==> src/rtl/uart_rx_fifo_if.sv <==
// ---------------------------------------------------------------------------
// uart_rx_fifo_if
// Bus between the UART receiver / consumer side and the receive FIFO.
//   rx_done, rx_data   : receiver Done strobe and Received_DATA word
//   rd_en, ovr_clear   : consumer read request and overrun-flag clear
//   rd_data, rd_valid  : registered read word and its one-cycle valid pulse
//   empty, full, count : fill status (count is 0..DEPTH)
//   overrun            : sticky "word dropped while full" flag
// master = receiver/consumer side, slave = the FIFO.
// ---------------------------------------------------------------------------
interface uart_rx_fifo_if #(
   parameter int unsigned DATA_WIDTH = 16,
   parameter int unsigned DEPTH      = 8
);
   localparam int unsigned ADDR_W = $clog2(DEPTH);

   logic                  rx_done;
   logic [DATA_WIDTH-1:0] rx_data;
   logic                  rd_en;
   logic                  ovr_clear;
   logic [DATA_WIDTH-1:0] rd_data;
   logic                  rd_valid;
   logic                  empty;
   logic                  full;
   logic [ADDR_W:0]       count;
   logic                  overrun;

   modport master (
      output rx_done, rx_data, rd_en, ovr_clear,
      input  rd_data, rd_valid, empty, full, count, overrun
   );

   modport slave (
      input  rx_done, rx_data, rd_en, ovr_clear,
      output rd_data, rd_valid, empty, full, count, overrun
   );
endinterface

==> src/rtl/uart_rx_fifo.sv <==
// ---------------------------------------------------------------------------
// uart_rx_fifo
// Receive buffer behind the UART receiver. Each rising edge of rx_done queues
// rx_data into a circular FIFO; the consumer drains it with rd_en and gets the
// word one cycle later on rd_data with a rd_valid pulse.
// Ports:
//   clk  : system clock, rising edge
//   rst  : asynchronous active-low reset
//   bus  : uart_rx_fifo_if.slave (rx_done/rx_data in, rd_en/ovr_clear in,
//          rd_data/rd_valid/empty/full/count/overrun out)
// DEPTH must be a power of 2 and >= 2 so the pointers wrap naturally.
// ---------------------------------------------------------------------------
module uart_rx_fifo #(
   parameter int unsigned  DATA_WIDTH = 16,
   parameter int unsigned  DEPTH      = 8,
   localparam int unsigned ADDR_W     = $clog2(DEPTH)
) (
   input logic           clk,
   input logic           rst,
   uart_rx_fifo_if.slave bus
);

   localparam logic [ADDR_W:0] FULL_COUNT = (ADDR_W + 1)'(DEPTH);

   logic [DATA_WIDTH-1:0] mem [DEPTH];

   logic                  done_q;
   logic [ADDR_W-1:0]     wr_ptr_q, wr_ptr_d;
   logic [ADDR_W-1:0]     rd_ptr_q, rd_ptr_d;
   logic [ADDR_W:0]       count_q, count_d;
   logic [DATA_WIDTH-1:0] rd_data_q, rd_data_d;
   logic                  rd_valid_q, rd_valid_d;
   logic                  overrun_q, overrun_d;

   logic empty, full;
   logic wr_req, rd_ok, wr_ok, wr_drop;

   assign empty = (count_q == '0);
   assign full  = (count_q == FULL_COUNT);

   // One request per Done rising edge; done_q resets high so a Done held
   // through reset release is not mistaken for a new word.
   assign wr_req  = bus.rx_done & ~done_q;
   assign rd_ok   = bus.rd_en & ~empty;
   // A read in the same cycle frees a slot, so a write into a full FIFO is
   // still accepted then.
   assign wr_ok   = wr_req & (~full | rd_ok);
   assign wr_drop = wr_req & full & ~rd_ok;

   always_comb begin
      wr_ptr_d   = wr_ptr_q;
      rd_ptr_d   = rd_ptr_q;
      count_d    = count_q;
      rd_data_d  = rd_data_q;
      rd_valid_d = 1'b0;
      overrun_d  = overrun_q;

      if (wr_ok) begin
         wr_ptr_d = wr_ptr_q + ADDR_W'(1);
      end

      if (rd_ok) begin
         rd_ptr_d   = rd_ptr_q + ADDR_W'(1);
         rd_data_d  = mem[rd_ptr_q];
         rd_valid_d = 1'b1;
      end

      case ({wr_ok, rd_ok})
         2'b10:   count_d = count_q + (ADDR_W + 1)'(1);
         2'b01:   count_d = count_q - (ADDR_W + 1)'(1);
         default: count_d = count_q;
      endcase

      // Set has priority over clear.
      if (wr_drop) begin
         overrun_d = 1'b1;
      end else if (bus.ovr_clear) begin
         overrun_d = 1'b0;
      end
   end

   always_ff @(posedge clk or negedge rst) begin
      if (!rst) begin
         done_q     <= 1'b1;
         wr_ptr_q   <= '0;
         rd_ptr_q   <= '0;
         count_q    <= '0;
         rd_data_q  <= '0;
         rd_valid_q <= 1'b0;
         overrun_q  <= 1'b0;
      end else begin
         done_q     <= bus.rx_done;
         wr_ptr_q   <= wr_ptr_d;
         rd_ptr_q   <= rd_ptr_d;
         count_q    <= count_d;
         rd_data_q  <= rd_data_d;
         rd_valid_q <= rd_valid_d;
         overrun_q  <= overrun_d;
      end
   end

   // Storage needs no reset; only pointers/count define what is valid.
   always_ff @(posedge clk) begin
      if (wr_ok) begin
         mem[wr_ptr_q] <= bus.rx_data;
      end
   end

   assign bus.rd_data  = rd_data_q;
   assign bus.rd_valid = rd_valid_q;
   assign bus.empty    = empty;
   assign bus.full     = full;
   assign bus.count    = count_q;
   assign bus.overrun  = overrun_q;

endmodule
==> src/flat_wrapper.sv <==
// flat-port wrapper written by rule: the top's interface ports become plain ports
module uart_rx_fifo_flat 
#(
   parameter int unsigned  DATA_WIDTH = 16,
   parameter int unsigned  DEPTH      = 8,
   localparam int unsigned ADDR_W     = $clog2(DEPTH)
)
  (clk, rst, bus_rx_done, bus_rx_data, bus_rd_en, bus_ovr_clear, bus_rd_data, bus_rd_valid, bus_empty, bus_full, bus_count, bus_overrun);
  uart_rx_fifo_if #(.DATA_WIDTH(DATA_WIDTH), .DEPTH(DEPTH)) bus_i ();
  input logic clk;
  input logic rst;
  input wire logic [$bits(bus_i.rx_done)-1:0] bus_rx_done;
  input wire logic [$bits(bus_i.rx_data)-1:0] bus_rx_data;
  input wire logic [$bits(bus_i.rd_en)-1:0] bus_rd_en;
  input wire logic [$bits(bus_i.ovr_clear)-1:0] bus_ovr_clear;
  output wire logic [$bits(bus_i.rd_data)-1:0] bus_rd_data;
  output wire logic [$bits(bus_i.rd_valid)-1:0] bus_rd_valid;
  output wire logic [$bits(bus_i.empty)-1:0] bus_empty;
  output wire logic [$bits(bus_i.full)-1:0] bus_full;
  output wire logic [$bits(bus_i.count)-1:0] bus_count;
  output wire logic [$bits(bus_i.overrun)-1:0] bus_overrun;
  assign bus_i.rx_done = bus_rx_done;
  assign bus_i.rx_data = bus_rx_data;
  assign bus_i.rd_en = bus_rd_en;
  assign bus_i.ovr_clear = bus_ovr_clear;
  assign bus_rd_data = bus_i.rd_data;
  assign bus_rd_valid = bus_i.rd_valid;
  assign bus_empty = bus_i.empty;
  assign bus_full = bus_i.full;
  assign bus_count = bus_i.count;
  assign bus_overrun = bus_i.overrun;
  uart_rx_fifo #(.DATA_WIDTH(DATA_WIDTH), .DEPTH(DEPTH)) u_core (.clk(clk), .rst(rst), .bus(bus_i));
endmodule
==> config.mk <==
export PLATFORM = ihp-sg13g2
export DESIGN_NAME = uart_rx_fifo_flat
export DESIGN_NICKNAME = d
export VERILOG_FILES = /design/src/rtl/uart_rx_fifo_if.sv /design/src/rtl/uart_rx_fifo.sv /design/src/flat_wrapper.sv
export SDC_FILE = /design/constraint.sdc
export NUM_CORES = 1
export LEC_CHECK = 0
export ABC_AREA = 1
export BUFFER_PORTS_ARGS = -buffer_cell sg13g2_buf_2
export CORE_MARGIN = 20
export CORE_UTILIZATION = 53
export CTS_BUF_LIST = sg13g2_buf_2 sg13g2_buf_4 sg13g2_buf_8
export DETAILED_ROUTE_END_ITERATION = 10
export PLACE_DENSITY_LB_ADDON = 0.2
export SLEW_MARGIN = 20
export SYNTH_ARGS = -nofsm -noshare
export SYNTH_HDL_FRONTEND = slang
export SYNTH_SLANG_ARGS = --single-unit
==> constraint.sdc <==
create_clock -name clk -period 1.4 [get_ports clk]
set_input_delay 0.28 -clock clk [delete_from_list [all_inputs] [get_ports clk]]
set_output_delay 0.28 -clock clk [all_outputs]
set_load 0.05 [all_outputs]
==> ihp-sg13g2_excerpts/config.mk <==
# From ihp-sg13g2/config.mk (excerpt)
# The design's config.mk overrides what is set with ?=.
export DONT_USE_CELLS += \
sg13g2_lgcp_1 \
sg13g2_sighold \
sg13g2_slgcp_1 \
sg13g2_dfrbp_2
export IO_PLACER_V ?= Metal2
export IO_PLACER_H ?= Metal3
export MIN_ROUTING_LAYER    ?= Metal2
export MAX_ROUTING_LAYER    ?= Metal5
==> ihp-sg13g2_excerpts/tech.lef <==
# From ihp-sg13g2/lef/sg13g2_tech.lef (excerpt)
LAYER Metal1
  TYPE ROUTING ;
  DIRECTION HORIZONTAL ;
  PITCH 0.42 ;
  WIDTH 0.16 ;
END Metal1
LAYER Metal2
  TYPE ROUTING ;
  DIRECTION VERTICAL ;
  PITCH 0.48 ;
  WIDTH 0.20 ;
END Metal2
LAYER Metal3
  TYPE ROUTING ;
  DIRECTION HORIZONTAL ;
  PITCH 0.42 ;
  WIDTH 0.20 ;
END Metal3
LAYER Metal4
  TYPE ROUTING ;
  DIRECTION VERTICAL ;
  PITCH 0.48 ;
  WIDTH 0.20 ;
END Metal4
LAYER Metal5
  TYPE ROUTING ;
  DIRECTION HORIZONTAL ;
  PITCH 0.42 ;
  WIDTH 0.20 ;
END Metal5
# From ihp-sg13g2/lef/sg13g2_stdcell.lef (excerpt)
SITE CoreSite
  CLASS CORE ;
  SIZE 0.48 BY 3.78 ;
END CoreSite
==> ihp-sg13g2_excerpts/setRC.tcl <==
# From ihp-sg13g2/setRC.tcl (excerpt)
# kohm/um and pF/um, for estimates until the routed wires are extracted.
set_layer_rc -layer Metal2 -resistance 2.53519E-03 -capacitance 1.69121E-04
set_layer_rc -layer Metal3 -resistance 1.54329E-03 -capacitance 1.82832E-04
set_layer_rc -layer Metal4 -resistance 6.31424E-04 -capacitance 1.66454E-04
set_layer_rc -layer Metal5 -resistance 6.84051E-04 -capacitance 8.57431E-05
set_wire_rc -signal -resistance 2.07259E-03 -capacitance 1.73072E-04
set_wire_rc -clock -resistance 2.48603E-03 -capacitance 1.44812E-04
==> ihp-sg13g2_excerpts/cells.lib <==
/* Excerpt of the cell library that the flow read, with its values unchanged. Cells: for some kinds
   of gate, the type with the most total area after synthesis. It also covers part of the worst
   setup path after synthesis. Some of that path's arcs have their delay table, with only the index
   points near the path's slews and loads. The other tables are samples, cut to their first index
   points. Other cells, attributes and tables are omitted. */
/* ihp-sg13g2/lib/sg13g2_stdcell_typ_1p20V_25C.lib */
library (sg13g2_stdcell_typ_1p20V_25C) {
  delay_model : table_lookup;
  capacitive_load_unit (1,pf);
  leakage_power_unit : "1pW";
  time_unit : "1ns";
  voltage_unit : "1V";
  nom_temperature : 25;
  nom_voltage : 1.2;
  operating_conditions (sg13g2_stdcell_typ_1p20V_25C) {
    process : 1;
    temperature : 25;
    voltage : 1.2;
  }
  lu_table_template (TIMING_DELAY_7x7ds1) {
    variable_1 : input_net_transition;
    variable_2 : total_output_net_capacitance;
  }
  power_lut_template (passive_POWER_7x1ds1) {
    variable_1 : input_transition_time;
  }
  cell (sg13g2_a21oi_1) {
    area : 9.072;
    cell_leakage_power : 114.477;
    pin (Y) {
      direction : "output";
      function : "!((A1*A2)+B1)";
      max_capacitance : 0.3;
    }
    pin (A1) {
      direction : "input";
      capacitance : 0.00301392;
    }
    pin (A2) {
      direction : "input";
      capacitance : 0.00304949;
    }
    pin (B1) {
      direction : "input";
      capacitance : 0.00287829;
    }
  }
  cell (sg13g2_dfrbpq_1) {
    area : 48.9888;
    cell_leakage_power : 510.516;
    pin (Q) {
      direction : "output";
      function : "IQ";
      max_capacitance : 0.3;
      timing () {
        related_pin : "CLK";
        timing_sense : non_unate;
        timing_type : rising_edge;
        cell_rise (TIMING_DELAY_7x7ds1) {
          index_1 ("0.0186, 0.0966");
          index_2 ("0.039, 0.0648");
          values ( \
            "0.264872, 0.336742", \
            "0.303134, 0.374646" \
          );
        }
      }
    }
    pin (CLK) {
      direction : "input";
      capacitance : 0.00276968;
      internal_power () {
        rise_power (passive_POWER_7x1ds1) {
          index_1 ("0.0186, 0.0966");
          values ( \
            "0.0110468, 0.0106605" \
          );
        }
      }
    }
    pin (D) {
      direction : "input";
      capacitance : 0.00141962;
    }
    pin (RESET_B) {
      direction : "input";
      capacitance : 0.00508666;
    }
    ff (IQ,IQN) {
      clear : "RESET_B'";
      clocked_on : "CLK";
      next_state : "D";
    }
  }
  cell (sg13g2_inv_1) {
    area : 5.4432;
    pin (Y) {
      direction : "output";
      function : "!(A)";
      max_capacitance : 0.3;
      timing () {
        related_pin : "A";
        timing_sense : negative_unate;
        timing_type : combinational;
        cell_fall (TIMING_DELAY_7x7ds1) {
          index_1 ("0.174, 0.3294");
          index_2 ("0.001, 0.0234, 0.039");
          values ( \
            "0.0504068, 0.151895, 0.196172", \
            "0.0639681, 0.20284, 0.259958" \
          );
        }
      }
    }
    pin (A) {
      direction : "input";
      capacitance : 0.00286745;
    }
  }
  cell (sg13g2_nand2_1) {
    area : 7.2576;
    cell_leakage_power : 81.2456;
    pin (Y) {
      direction : "output";
      function : "!(A*B)";
      max_capacitance : 0.3;
    }
    pin (A) {
      direction : "input";
      capacitance : 0.00288593;
    }
    pin (B) {
      direction : "input";
      capacitance : 0.00297812;
    }
  }
  cell (sg13g2_nor4_1) {
    area : 10.8864;
    pin (Y) {
      direction : "output";
      function : "!(A+B+C+D)";
      max_capacitance : 0.3;
      timing () {
        related_pin : "D";
        timing_sense : negative_unate;
        timing_type : combinational;
        cell_rise (TIMING_DELAY_7x7ds1) {
          index_1 ("0.0186, 0.0966, 0.174");
          index_2 ("0.0234, 0.039, 0.0648, 0.108");
          values ( \
            "0.340684, 0.524092, 0.827121, 1.33399", \
            "0.36616, 0.550425, 0.854404, 1.36177", \
            "0.393262, 0.577371, 0.881373, 1.38924" \
          );
        }
      }
    }
    pin (A) {
      direction : "input";
      capacitance : 0.00298675;
    }
    pin (B) {
      direction : "input";
      capacitance : 0.003003;
    }
    pin (C) {
      direction : "input";
      capacitance : 0.00297233;
    }
    pin (D) {
      direction : "input";
      capacitance : 0.00283259;
    }
  }
  cell (sg13g2_o21ai_1) {
    area : 9.072;
    cell_leakage_power : 126.64;
    pin (Y) {
      direction : "output";
      function : "!((A1+A2)*B1)";
      max_capacitance : 0.3;
    }
    pin (A1) {
      direction : "input";
      capacitance : 0.00337155;
    }
    pin (A2) {
      direction : "input";
      capacitance : 0.0033406;
    }
    pin (B1) {
      direction : "input";
      capacitance : 0.00320963;
    }
  }
}
; ---- Use of the excerpt's cells after synthesis
[synth_cell_usage]
columns = cell_type, n, area_um2
row1 = dfrbpq_1, 157, 7691.2
row2 = o21ai_1, 116, 1052.4
row3 = a21oi_1, 107, 970.7
row4 = nand2_1, 95, 689.5
row5 = inv_1, 74, 402.8
row6 = nor4_1, 1, 10.9
row7 = types not in the excerpt (20), 232, 2294.9
row8 = all cells, 782, 13112.4

; ---- Cell delays on the worst setup path before layout
; Ideal clock, no wire load.
[synth_launch]
kind = register to output
launch_clk_at_ns = 0.0000
[synth_arcs]
columns = cell_type, pins, edge_in_out, input_slew_ns, load_pF, arc_delay_ns, t_out_ns
row1 = dfrbpq_1, CLK to Q, rise to rise, 0.0000, 0.0622, 0.3203, 0.3203
row2 = inv_1, A to Y, rise to fall, 0.2584, 0.0056, 0.0828, 0.4031
row3 = nor4_1, D to Y, fall to rise, 0.0623, 0.0500, 0.6683, 1.0713
[synth_capture]
arrival_time_ns = 1.0713
required_time_ns = 1.1200
slack_ns = 0.0487

==> flow_metrics.tcl <==
set metrics [dict create \
    status "finished with violations" \
    violations "max-fanout violations" \
    period_needed_ns 1.283 \
    syn_area_sq_um 13110 \
    crit_arrival_ns 1.46 \
    min-delay-start "bus_rx_done" \
    fin_cells 1054 \
    cts_buffer_depth 3 \
    grt-ovfl-total 0 \
    clk_pin_slew_worst_paths_ns 0.03 \
    ir_drop_mv 26.13 \
    wl_per_cell_microns 23.96 \
    fin_nets 1074 \
    nFillCells 1164 \
    taps 0 \
    cts_tree "built" \
    avgSynthCellArea_sq_um 16.77 \
    dr.pass1.iters 5 \
    post-dp-hpwl_mm 19.21 \
    crit_path_max_fanout 6 \
    period_share_pct 91.66 \
    slew_headroom_pct 89.97 \
    setup_viol 0 \
    cts_root_buffer "buf_8" \
    ys_warn_count 1 \
    postPlaceCellArea_sq_um 14870 \
    yosysMostFrequentCell "dfrbpq_1" \
    p_sw_share_pct 27.74 \
    ios 45 \
    critPathLaunch "u_core.rd_ptr_q[1]" \
    worstSetupPathType "register to register" \
    antenna_left 0 \
    end_kind "register" \
    final_area_sq_um 16080 \
    worstReg2RegStart "u_core.rd_ptr_q[1]" \
    cts.sink_count 157 \
    routed_wirelength_mm 25.25 \
    worst_slew_pin_slew_ns 0.2514 \
    dieArea_sq_um 38920 \
    gp_congestion 0.4855 \
    tns_ns 0 \
    die_width_microns 197.3 \
    drv_slew 0 \
    insertion_delay_ns 0.31 \
    maxCapViolCount 0 \
    min_path_type "input port to register" \
    synth_top_area_share_pct 58.66 \
    io_buffers 44 \
    p_sw_mw 5.095 \
    cts.htree.levels 5 \
    syn_inst 782 \
    synth_flop_cell "dfrbpq_1" \
    drtIter0Drc 270 \
    antenna_found_initial 0 \
    num_rows 40 \
    power_frac_comb_pct 25.2 \
    yosys.area.top_type "dfrbpq_1" \
    drv_fanout 1 \
    yosysSeqAreaShare_pct 58.66 \
    final_util_pct 67.74 \
    grt_max_degree 17 \
    required_ns 1.57 \
    antenna_cells 0 \
    grt_pass1_wl_mm 39.61 \
    area_growth_pct 22.61 \
    leakage_nw 580.1 \
    internal_power_mw 13.27 \
    yosys-top-cells-area "dfrbpq_1 (59%), o21ai_1 (8.0%), a21oi_1 (7.4%), nand2_1 (5.3%), nor2_1 (3.5%)" \
    seqPwrFrac_pct 53.4 \
    core_sq_um 23730 \
    ys_types 26 \
    ys_seq_elements 157 \
    drcViolationCount 0 \
    placed_cells 999 \
    initial_core_util_pct 55.25 \
    critPathLaunchType "register" \
    dieHeight_microns 197.3 \
    p_per_area_nw_per_um2 1142 \
    cts_buffers 49 \
    rsz0062_at_grt "false" \
    grt_pass1_vias 6115 \
    place_ws_ns 0.005688 \
    fmax_mhz 779.3 \
    ys_top_cells_by_count "dfrbpq_1 (157), o21ai_1 (116), a21oi_1 (107), nand2_1 (95), inv_1 (74)" \
    drive_gt1_share_pct 16.89 \
    clkPwrFrac_pct 21.4 \
    grt.total_usage_pct 8.831 \
    vias 5904 \
    finalHoldViolCount 0 \
    fin_skew_ns 0.006605 \
    setup_slack_ns 0.1168 \
    viasPerCell 5.602 \
]
==> cell families (layout without fill, tap and decap cells) <==
logic type | Yosys count | in the layout | synth area share (%)
AND/OR/NAND/NOR | 238 | 238 | 14.96
XOR/XNOR | 7 | 7 | 0.7749
other | 1 | 128 | 0.05535
buffers and inverters | 129 | 274 | 7.361
flip-flops | 157 | 157 | 58.66
AO/OA/AOI/OAI | 250 | 250 | 18.19
==> critical path, stage by stage (launching register included) <==
cell and delay, ns:
dfrbpq_1 0.24, inv_1 0.12, nor2_2 0.14, buf_1 0.16
buf_1 0.16, a22oi_1 0.13, nand3_1 0.06, nand3_1 0.09
o21ai_1 0.05
==> layout by cell type (no fill, tap or decap), types with 3 or more instances in the layout <==
cell	netlist	layout
nand2_1	95	95
nand3_1	46	46
buf_1	19	66
dfrbpq_1	157	155
a22oi_1	8	8
buf_8	6	59
xnor2_1	7	7
a221oi_1	3	3
nand2_2	5	5
o21ai_1	116	116
nor3_2	6	6
buf_4	0	9
nor2_2	16	16
a21oi_1	107	107
a21oi_2	16	16
buf_2	26	59
inv_1	74	76
tiehi	1	128
nor2_1	64	64
==> state kept, by name (all words and copies together) (netlist names) <==
register and count:
u_core.bus.count 4, u_core.bus.overrun 1, u_core.bus.rd_data 16, u_core.bus.rd_valid 1, u_core.done_q 1, u_core.mem 128
u_core.rd_ptr_q 3, u_core.wr_ptr_q 3
==> layer usage <==
layer | vias to the layer above | track usage [%] | wire length (microns)
Metal2 | 2647 | 21.07 | 12740
Metal3 | 122 | 14.87 | 11810
Metal4 | 0 | 0.05706 | 709
Metal1 | 3135 | - | -
Metal5 | - | 0 | 0
==> power groups by stage <==
stage	logic, mW	registers (mW)	clock network (mW)
floorplan	2.84	9.98	0
global placement	4.42	9.79	0
detailed placement	4.56	9.83	0
CTS	4.61	9.79	3.96
global route	5.16	9.94	4.18
finish	4.63	9.80	3.93
==> metrics by stage <==
stage          hold WS [ns]  power (mW)
2_1_floorplan        0.2688       12.82
3_3_place_gp         0.2783       14.21
3_5_place_dp         0.2817       14.39
4_1_cts             0.08197       18.36
5_1_grt             0.08098       19.27
6_report            0.09996       18.37
==> worst paths after layout <==
| kind | to | slack [ns] | cells past startpoint |
|---|---|---|---|
| worst max-delay path | u_core.bus.rd_data[10] | 0.12 | 8 |
| worst min-delay path | u_core.done_q | 0.1 | 2 |
| worst max register to register | u_core.bus.rd_data[10] | 0.12 | 8 |
| worst min register to register | u_core.bus.overrun | 0.29 | 2 |
| max in group asynchronous | u_core.bus.count[1] | 0.84 | 2 |
| min in group asynchronous | u_core.bus.rd_data[0] | 0.24 | 1 |
==> layout make-up <==
| cell class | count | area [sq um] | area share (%) |
|---|---|---|---|
| Clock buffer | 49 | 1156 | 7.189 |
| Clock inverter | 3 | 16.33 | 0.1016 |
| Inverter | 78 | 451.8 | 2.810 |
| Multi-Input combinational cell | 495 | 4449 | 27.67 |
| Sequential cell | 157 | 7695 | 47.86 |
| Tie cell | 128 | 929.0 | 5.778 |
| Timing Repair Buffer | 144 | 1381 | 8.588 |
==> what timing repair did <==
item | CTS | global route
setup endpoints to repair | 0 | 25
hold buffers | 0 | 0
setup buffers | 0 | 3
resized for setup | 0 | 4
Power figures use the tool's default switching activity.
